File: src/rtl/fusion_inst_queue.sv
// Instruction queue feeding the macro-op fusion decoder: presents the two oldest
// entries as a head pair and retires one or two entries per accepted cycle.
module fusion_inst_queue #(
  parameter int          DEPTH    = 4,
  parameter logic [31:0] NOP_INST = 32'h00000013
) (
  input  logic                       clk,
  input  logic                       rst_n,
  input  logic                       flush,
  input  logic                       in_valid,
  output logic                       in_ready,
  input  logic [31:0]                in_inst,
  input  logic [31:0]                in_pc,
  output logic                       out_valid0,
  output logic [31:0]                out_inst0,
  output logic [31:0]                out_pc0,
  output logic                       out_valid1,
  output logic [31:0]                out_inst1,
  output logic [31:0]                out_pc1,
  input  logic                       deq_ready,
  input  logic                       fuse_flag,
  output logic [$clog2(DEPTH):0]     count,
  output logic [31:0]                fuse_count
);

  localparam int PW = $clog2(DEPTH);
  localparam int CW = PW + 1;

  logic [31:0]   inst_mem [DEPTH];
  logic [31:0]   pc_mem   [DEPTH];
  logic [PW-1:0] rd_ptr;
  logic [PW-1:0] wr_ptr;
  logic [PW-1:0] rd_ptr_nxt1;
  logic [CW-1:0] count_q;
  logic [31:0]   fuse_count_q;
  logic          push;
  logic [1:0]    pop_n;

  assign count       = count_q;
  assign fuse_count  = fuse_count_q;
  assign in_ready    = !flush && (count_q != CW'(DEPTH));
  assign push        = in_valid && in_ready;
  assign rd_ptr_nxt1 = rd_ptr + PW'(1);

  assign out_valid0 = (count_q != '0);
  assign out_valid1 = (count_q >= CW'(2));
  assign out_inst0  = out_valid0 ? inst_mem[rd_ptr]      : NOP_INST;
  assign out_pc0    = out_valid0 ? pc_mem[rd_ptr]        : 32'h0;
  assign out_inst1  = out_valid1 ? inst_mem[rd_ptr_nxt1] : NOP_INST;
  assign out_pc1    = out_valid1 ? pc_mem[rd_ptr_nxt1]   : 32'h0;

  // A fuse request without a second valid entry degrades to a single pop.
  always_comb begin
    pop_n = 2'd0;
    if (deq_ready && out_valid0)
      pop_n = (fuse_flag && out_valid1) ? 2'd2 : 2'd1;
  end

  // Storage is left uncleared by reset and flush; valid tracking lives in count.
  always_ff @(posedge clk) begin
    if (push) begin
      inst_mem[wr_ptr] <= in_inst;
      pc_mem[wr_ptr]   <= in_pc;
    end
  end

  always_ff @(posedge clk or negedge rst_n) begin
    if (!rst_n) begin
      rd_ptr       <= '0;
      wr_ptr       <= '0;
      count_q      <= '0;
      fuse_count_q <= '0;
    end else if (flush) begin
      rd_ptr  <= '0;
      wr_ptr  <= '0;
      count_q <= '0;
    end else begin
      rd_ptr  <= rd_ptr + PW'(pop_n);
      count_q <= count_q + CW'(push) - CW'(pop_n);
      if (push)
        wr_ptr <= wr_ptr + PW'(1);
      if (pop_n == 2'd2)
        fuse_count_q <= fuse_count_q + 32'd1;
    end
  end

endmodule

File: config.mk
export PLATFORM = ihp-sg13g2
export DESIGN_NAME = fusion_inst_queue
export DESIGN_NICKNAME = d
export VERILOG_FILES = /design/src/rtl/fusion_inst_queue.sv
export SDC_FILE = /design/constraint.sdc
export NUM_CORES = 1
export LEC_CHECK = 0
export ABC_AREA = 0
export ABC_CLOCK_PERIOD_IN_PS = 1550
export BUFFER_PORTS_ARGS = -buffer_cell sg13g2_buf_2
export CAP_MARGIN = 25
export CORE_ASPECT_RATIO = 0.7
export CORE_MARGIN = 22
export CORE_UTILIZATION = 58
export DETAILED_ROUTE_END_ITERATION = 8
export PLACE_DENSITY = 0.86
export REMOVE_ABC_BUFFERS = 1
export SKIP_CTS_REPAIR_TIMING = 1
export SYNTH_ARGS = -nofsm -noshare
export SYNTH_HDL_FRONTEND = slang
export SYNTH_SLANG_ARGS = --single-unit
File: constraint.sdc
create_clock -name clk -period 1.55 [get_ports clk]
set_clock_uncertainty 0.15 [all_clocks]
set_input_delay 0.3875 -clock clk [delete_from_list [all_inputs] [get_ports clk]]
set_output_delay 0.3875 -clock clk [all_outputs]
set_load 0.01 [all_outputs]
==> key figures, run 1 <==
Worst setup path
  – Worst setup EP type: primary output
  – Critical Path AT: between 1 and 1.5 ns
  – CP dominant cell by count: buf_16
  – Worst r2r src: count[0]
  – Critical path cell sequence: buf_16 -> buf_16 -> buf_16 -> buf_1 -> mux4_1 -> and2_1 -> buf_2
  – Worst endpoint required time: 1.01 ns
  – WS Path Type: reg2out
  – CP peak stage delay: 0.23 ns
  – Largest fanout on the critical path: 7
  – Crit start category: register
  – CP startpoint: rd_ptr[1]
  – CP max-delay cell: dfrbpq_2

Floorplan
  – Die width: slightly above 300 um
  – Core area: around 47000 um2
  – Starting Density: just under 60%
  – IO Count: 236
  – FP Rows: 48
  – Die Span Y: about 230 um
  – N_taps: 0
  – Die ar.: between 60000 and 70000 um2

Yosys
  – Dominant cells by area after synthesis: dfrbpq_1, mux4_1, mux2_1
  – Ys flop type: dfrbpq_1
  – Yosys cell types: 33
  – Gate count of the mapped netlist: a little over 1000
  – Sequential fraction of the synthesis area: between 50% and 60%
  – Most frequent cell after synthesis: dfrbpq_1
  – Synth Area per Inst: 26.9 um2
  – Largest area contributor in the netlist: dfrbpq_1
  – Synthesized cell area: around 28000 um2
  – FF+latch count, synth: between 200 and 300
  – Synth cell count leaders: dfrbpq_1, mux2_1, mux4_1
  – Synth top area share: 52.4%
  – Warnings from Yosys: 1

Finish
  – Layout Utilization: 77.3%
  – Nets: 1746
  – Area delta synth->final: 32.4%
  – Post-Layout Cell Count: between 1500 and 2000
  – Layout cell share with drive strength beyond 1: a little over a quarter
  – Ant diodes: 0

Clocking
  – Clock transition at path regs: about 0.030 ns
  – Worst-case clock buffer depth: 3
  – Worst-skew pair later-pin latency: ~0.31 ns
  – CTS tree: built
  – Root Buffer: buf_8
  – Clk sink count: 295
  – CTS Buf Count: 46
  – Clock H-tree levels: 3

Route
  – Final ANT Viol Nets: 0
  – Vias per cell: approximately 6
  – Initial DRC count: between 400 and 500
  – Residual DRC count: 0
  – 1st-pass router iterations: 4
  – Routed WL: just under 60000 um
  – WL per Instance: about 35 um
  – Routed vias: 10352

Timing
  – Worst-Margin Slew: 0.254 ns
  – Max-fanout violation count: 0
  – Fin crit period: 1.78 ns
  – Hold WS: 0.134 ns
  – Setup Viol. Count Final: between 100 and 150
  – Final WS setup: -0.227 ns
  – F_max: 563 MHz
  – RSZ-0062 raised after global routing: yes
  – Rel. slew slack: approximately nine tenths
  – Hold Violations, Final: 0
  – Final worst path period share: 115%
  – Slew Viols, Final: 0

Power
  – LEAKAGE: around 1000 nW
  – PD cells: about 620 nW/um2
  – Power, Total: between 20 and 25 mW
  – Max VDD drop: ~4800 uV

Global route
  – First-pass GRT wire length: about 83000 um
  – Gr usage total: between 10% and 20%
  – Total gr overflow: 0
  – Vias in the first global route: about 11000
  – Largest net degree at the start of global routing: 9
  – Antenna violations before repair: 0

Placed design
  – RePlAce Congestion: approximately 0.56
  – Port bufs: ~240
  – Pre-CTS setup slack: -0.0765 ns
  – Placed cells: 1598
  – Dpl hpwl: roughly 42000 um

Status
  – Failing checks: setup timing
  – Status: finished with violations

Hold path
  – HP Class: reg2reg
  – Min-delay src: fuse_count[31]

Job
  – Max-cap violation count: 0
-- final cells by class --
type / count / area [um2]
flip-flops and latches: 295 / 14500
clock buffers: 49 / 2030
multi-input cells: 643 / 12200
fillers: 1631 / 10700
inverters: 5 / 32.7
clock inverters: 1 / 5.44
repair buffers: 429 / 5950
tie cells: 256 / 1860
-- logic make-up (layout without fill, tap and decap cells) --
group,after synthesis,count (layout),share of synthesized area [%]
simple gates,206,206,7.08
compound gates,18,18,0.612
flops,295,295,52.4
buf+inv,87,484,3.43
other cells,1,256,0.0263
mux,386,386,34.7
xor+xnor,33,33,1.74
-- cell usage in the layout, fill, tap and decap left out, types with 2 or more instances in the layout --
cell,count
nor2b_1,5
and3_1,4
nor2_2,2
dfrbpq_1,293
mux4_1,128
mux2_1,258
xnor2_1,28
xor2_1,5
nand3_1,13
nor3_1,4
nand2_1,11
inv_2,3
buf_1,52
or2_1,7
buf_2,263
buf_8,72
nor2_1,5
nor4_1,2
dfrbpq_2,2
buf_4,20
a21oi_1,9
nand4_1,14
tiehi,256
or3_1,2
buf_16,71
nor4_2,2
and4_1,2
inv_1,3
nand3b_1,4
and2_1,126
o21ai_1,7
-- report_power, final --
part | switching [mW] | total (mW) | internal [mW]
registers | 0.816 | 13.1 | 12.3
clock network | 2.27 | 6.43 | 4.16
logic | 0.985 | 2.98 | 1.99
total | 4.07 | 22.5 | 18.4
-- critical path: cells and delay by family (launching register included) --
kind          cells  cell delay, ns
buf+inv           5            0.43
flops             1            0.23
mux               1            0.18
simple gates      1            0.09
-- routing by layer --
metal	part of all wire, %	wire [um]	vias to the layer above	GRT usage [%]
Metal5	0.038	22	-	0
Metal4	2.4	1370	5	0.194
Metal3	41	24100	208	15.7
Metal2	56	32600	4899	26.0
Metal1	-	-	5240	-
-- per-stage QoR --
stage	TNS (ns)	area (um2)
3_3_place_gp	-5.92	33100
2_1_floorplan	-926.76	28500
6_report	-20.96	36500
4_1_cts	-35.35	35200
3_5_place_dp	-6.94	33100
5_1_grt	-32.53	36500
-- flip-flops by register name (all words and copies together), names as in the netlist --
register and flops:
inst_mem 128, pc_mem 128, fuse_count 32, count 3, rd_ptr 2, wr_ptr 2
-- path summary, 6_finish.rpt --
kind / endpoint / slack, ns / cells past startpoint
worst min-delay path: fuse_count[31] / 0.13 / 1
min in group asynchronous: fuse_count[29] / 0.17 / 1
worst max register to register: pc_mem[3][30] / 0.10 / 7
max in group asynchronous: fuse_count[12] / 0.77 / 2
worst min register to register: fuse_count[31] / 0.13 / 1
worst max-delay path: out_pc0[20] / -0.23 / 7
Note: power is estimated with default switching activity, not from simulation.
==> run 2: changes to the inputs <==
--- a/config.mk
+++ b/config.mk
@@ -7,7 +7,7 @@
 export LEC_CHECK = 0
 export ABC_AREA = 0
 export ABC_CLOCK_PERIOD_IN_PS = 1550
-export BUFFER_PORTS_ARGS = -buffer_cell sg13g2_buf_2
+export BUFFER_PORTS_ARGS = -buffer_cell sg13g2_buf_1
 export CAP_MARGIN = 25
 export CORE_ASPECT_RATIO = 0.7
 export CORE_MARGIN = 22
==> key figures, run 2 (synthesis gave the netlist of run 1 again) <==
Status
  – Status: finished with violations
  – Failing checks: setup timing

Timing
  – Hold WS: 0.147 ns
  – Final worst path period share: 115%
  – Max-fanout violation count: 0
  – Worst-Margin Slew: 0.284 ns
  – RSZ-0062 raised after global routing: yes
  – Setup Viol. Count Final: around 130
  – Fin crit period: about 1.8 ns
  – Final setup TNS: -22.19 ns
  – Hold Violations, Final: 0
  – Slew Viols, Final: 0
  – Final WS setup: -0.237 ns
  – Rel. slew slack: about nine tenths
  – F_max: roughly 560 MHz

Floorplan
  – Die ar.: 68900 um2
  – Die Span Y: approximately 230 um
  – N_taps: 0
  – Core area: ~47000 um2
  – IO Count: about 240
  – Starting Density: between 50% and 60%
  – FP Rows: 48
  – Die width: roughly 300 um

Route
  – Final ANT Viol Nets: 0
  – 1st-pass router iterations: 4
  – Initial DRC count: 656
  – WL per Instance: approximately 36 um
  – Residual DRC count: 0
  – Vias per cell: between 6 and 7
  – Routed WL: 60300 um
  – Routed vias: around 11000

Hold path
  – HP Class: reg2reg

Finish
  – Filler cells: 1634
  – Nets: between 1500 and 2000
  – Multi-input gate area: between 10000 and 15000 um2
  – Layout cell share with drive strength beyond 1: around a fifth
  – Finished Cell Area: 36600 um2
  – Ant diodes: 0
  – Sequential Area: approximately 14000 um2
  – Most frequent cells in the layout: dfrbpq_1, mux2_1, tiehi
  – Layout Utilization: 77.4%
  – Area delta synth->final: 32.6%
  – Commonest non-fill, non-tap cell in the layout: dfrbpq_1
  – Post-Layout Cell Count: 1687

Global route
  – Largest net degree at the start of global routing: 9
  – Metal2 usage: 26.9%
  – Busiest grt layer: Metal2
  – Vias in the first global route: between 10000 and 15000
  – First-pass GRT wire length: around 84000 um
  – Total gr overflow: 0
  – GR Layer Usage Metal4: less than 1%
  – Metal3 GRT Util: between 15 and 20%
  – Antenna violations before repair: 0
  – Gr usage total: roughly a tenth

Placed design
  – Dpl hpwl: ~42000 um
  – RePlAce Congestion: 0.559
  – Placed cells: 1593
  – Pre-CTS setup slack: -0.208 ns
  – Dpl cell area: roughly 33000 um2
  – Port bufs: about 240

Clocking
  – Worst-case clock buffer depth: 3
  – Root Buffer: buf_8
  – Clock transition at path regs: 0.03 ns
  – Worst-skew pair later-pin latency: roughly 0.3 ns
  – Clock H-tree levels: 3
  – CTS tree: built
  – Clk sink count: between 200 and 300
  – CTS Buf Count: 46

Power
  – Max VDD drop: roughly 12000 uV
  – PD cells: a little over 600 nW/um2
  – Power, Total: 22.6 mW
  – LEAKAGE: a little over 1000 nW

Worst setup path
  – CP peak stage delay: ~0.26 ns
  – Largest fanout on the critical path: 8
  – Critical Path AT: between 1 and 1.5 ns
  – WS Path Type: reg2out
  – CP max-delay cell: mux4_1
  – Crit start category: register
  – CP dominant cell by count: buf_16
  – Worst endpoint required time: 1.01 ns
  – Worst setup EP type: primary output
  – Critical path cell sequence: buf_16 -> buf_16 -> buf_8 -> mux4_1 -> and2_1 -> buf_2

Job
  – Max-cap violation count: 0
-- run 2: cell count changes in the layout (fill, tap and decap cells not counted), moves of 2 or more --
| cell | delta |
|---|---|
| buf_1 | +127 |
| buf_16 | +5 |
| buf_4 | +4 |
| inv_2 | -3 |
| dfrbpq_1 | -2 |
| dfrbpq_2 | +2 |
| buf_2 | -127 |
| inv_4 | +2 |
-- run 2: worst max-delay path: cells and delay by family (launching register included) --
| kind | cells | cell delay (ns) |
|---|---|---|
| simple gates | 1 | 0.10 |
| flops | 1 | 0.22 |
| mux | 1 | 0.26 |
| buf+inv | 4 | 0.35 |
-- run 2: final cells by class --
class | instances | area share (%)
Clock buffer | 49 | 5.54
Timing Repair Buffer | 438 | 16.4
Clock inverter | 1 | 0.0149
Sequential cell | 295 | 39.6
Multi-Input combinational cell | 643 | 33.3
Tie cell | 256 | 5.08
Inverter | 5 | 0.104
-- run 2: worst paths after layout --
kind / slack [ns] / depth (start not counted) / startpoint / endpoint
max in group asynchronous: 0.66 / 2 / rst_n / rd_ptr[1]
setup / recovery: -0.24 / 6 / rd_ptr[0] / out_pc1[22]
setup reg to reg: 0.01 / 8 / count[2] / fuse_count[16]
hold reg to reg: 0.15 / 1 / fuse_count[16] / fuse_count[16]
min in group asynchronous: 0.26 / 1 / rst_n / fuse_count[30]
hold / removal: 0.15 / 1 / fuse_count[16] / fuse_count[16]
-- run 2: report_power, final --
| part | internal [mW] | switching, mW | total [mW] |
|---|---|---|---|
| Combinational | 2.00 | 1.03 | 3.03 |
| Sequential | 12.3 | 0.842 | 13.1 |
| Clock | 4.16 | 2.28 | 6.44 |
-- run 2: metal layers --
layer   share of wire (%)  wire length [um]
Metal4                3.0              1810
Metal3                 40             24100
Metal5              0.071                43
Metal2                 57             34300
==> run 3: changes to the inputs <==
--- a/config.mk
+++ b/config.mk
@@ -16,6 +16,7 @@
 export PLACE_DENSITY = 0.86
 export REMOVE_ABC_BUFFERS = 1
 export SKIP_CTS_REPAIR_TIMING = 1
+export SKIP_LAST_GASP = 1
 export SYNTH_ARGS = -nofsm -noshare
 export SYNTH_HDL_FRONTEND = slang
 export SYNTH_SLANG_ARGS = --single-unit
==> key figures, run 3 (synthesis gave the netlist of run 1 again) <==
Status
  – Status: finished with violations
  – Failing checks: setup timing

Route
  – Routed vias: between 10000 and 15000
  – Vias per cell: approximately 6.2
  – Initial DRC count: roughly 540
  – Residual DRC count: 0
  – Final ANT Viol Nets: 0
  – 1st-pass router iterations: 5
  – WL per Instance: ~35 um
  – Routed WL: around 60000 um

Clocking
  – Clock H-tree levels: 3
  – Worst-skew pair later-pin latency: a little over 0.3 ns
  – Worst-case clock buffer depth: 3
  – CTS tree: built
  – Clock transition at path regs: approximately 0.030 ns
  – CTS Buf Count: 46
  – Clk sink count: 295
  – Root Buffer: buf_8

Timing
  – Final WS setup: -0.233 ns
  – Hold Violations, Final: 0
  – Max-fanout violation count: 0
  – Final worst path period share: 115%
  – Fin crit period: between 1.5 and 2 ns
  – Worst-Margin Slew: 0.280 ns
  – Setup Viol. Count Final: 140
  – RSZ-0062 raised after global routing: yes
  – Slew Viols, Final: 0
  – Rel. slew slack: 88.8%
  – Hold WS: 0.146 ns
  – F_max: 561 MHz

Worst setup path
  – Largest fanout on the critical path: 7
  – CP max-delay cell: mux4_1
  – CP dominant cell by count: buf_2
  – CP peak stage delay: roughly 0.24 ns
  – Worst setup EP type: primary output
  – Critical Path AT: about 1.3 ns
  – Worst reg-to-reg path cell count: 8
  – Worst endpoint required time: slightly above 1 ns
  – WS Path Type: reg2out
  – Critical path cell sequence: buf_8 -> buf_2 -> buf_16 -> mux4_1 -> and2_1 -> buf_2
  – Crit start category: register

Global route
  – Antenna violations before repair: 0
  – Gr usage total: roughly 10%
  – Largest net degree at the start of global routing: 9
  – Total gr overflow: 0
  – Vias in the first global route: between 10000 and 15000
  – First-pass GRT wire length: ~84000 um

Floorplan
  – Starting Density: 58.4%
  – N_taps: 0
  – FP Rows: 48
  – Die width: 305 um
  – Core area: between 40000 and 50000 um2
  – Die Span Y: 226 um
  – Die ar.: between 60000 and 70000 um2
  – IO Count: around 240

Power
  – PD cells: 618 nW/um2
  – LEAKAGE: just over 1000 nW
  – Sw Ratio: between 10% and 20%
  – Power, Total: ~23 mW
  – Max VDD drop: ~12000 uV
  – Int Pwr: between 15 and 20 mW
  – Sw power: between 4 and 5 mW
  – Register share of total power: approximately three fifths
  – Combinational fraction of design power: between 10% and 20%
  – Clock network power share: 28.6%

Finish
  – Commonest non-fill, non-tap cell in the layout: dfrbpq_1
  – Area delta synth->final: 32.3%
  – Layout cell share with drive strength beyond 1: 18.3%
  – Nets: approximately 1800
  – Most frequent cells in the layout: dfrbpq_1, mux2_1, tiehi
  – Post-Layout Cell Count: ~1700
  – Layout Utilization: 77.2%
  – Ant diodes: 0

Hold path
  – HP Class: reg2reg
  – Worst hold path depth: 1

Placed design
  – Port bufs: approximately 240
  – Dpl hpwl: 42200 um
  – Placed cells: between 1500 and 2000
  – RePlAce Congestion: roughly 0.56

Job
  – Max-cap violation count: 0
-- run 3: worst max-delay path: cells and delay by family (launching register included) --
family                 cells  cell delay (ns)
buffers and inverters      4             0.40
muxes                      1             0.24
DFF                        1             0.22
and+or+nand+nor            1             0.09
-- run 3: stage by stage --
step	setup TNS, ns	instance area, um2	worst slack, ns
global placement	-22.15	32500	-0.179
floorplan	-926.76	28500	-3.26
detailed placement	-23.30	32500	-0.208
finish	-22.71	36500	-0.233
CTS	-37.71	34500	-0.555
global route	-37.52	36500	-0.332
-- run 3: area by class of cell --
| class | instances | area, um2 |
|---|---|---|
| Fill cell | 1650 | 10700 |
| Clock buffer | 49 | 2030 |
| Tie cell | 256 | 1860 |
| Inverter | 5 | 38.1 |
| Sequential cell | 295 | 14500 |
| Clock inverter | 1 | 5.44 |
| Timing Repair Buffer | 438 | 5910 |
| Multi-Input combinational cell | 643 | 12200 |
-- run 3: power by group through the flow --
| stage | combinational [mW] | sequential, mW | clock (mW) |
|---|---|---|---|
| after floorplan | 2.43 | 12.9 | 0 |
| after global placement | 2.64 | 13.0 | 0 |
| after detailed placement | 2.71 | 13.1 | 0 |
| after CTS | 2.75 | 13.1 | 6.43 |
| after global routing | 3.22 | 13.2 | 6.72 |
| final | 3.01 | 13.1 | 6.44 |
-- run 3: metal layers --
layer,GRT usage (%),up-vias,wire [um]
Metal2,26.9,4973,34200
Metal1,-,5268,-
Metal4,0.107,6,1630
Metal3,15.5,251,24000
Metal5,0,-,9
-- run 3: final timing paths --
| check | from | slack (ns) | endpoint |
|---|---|---|---|
| max reg2reg | count[1] | -0.08 | fuse_count[16] |
| min in group asynchronous | rst_n | 0.27 | fuse_count[30] |
| min | fuse_count[16] | 0.15 | fuse_count[16] |
| min reg2reg | fuse_count[16] | 0.15 | fuse_count[16] |
| max in group asynchronous | rst_n | 0.65 | rd_ptr[1] |
| max | rd_ptr[0] | -0.23 | out_pc1[3] |
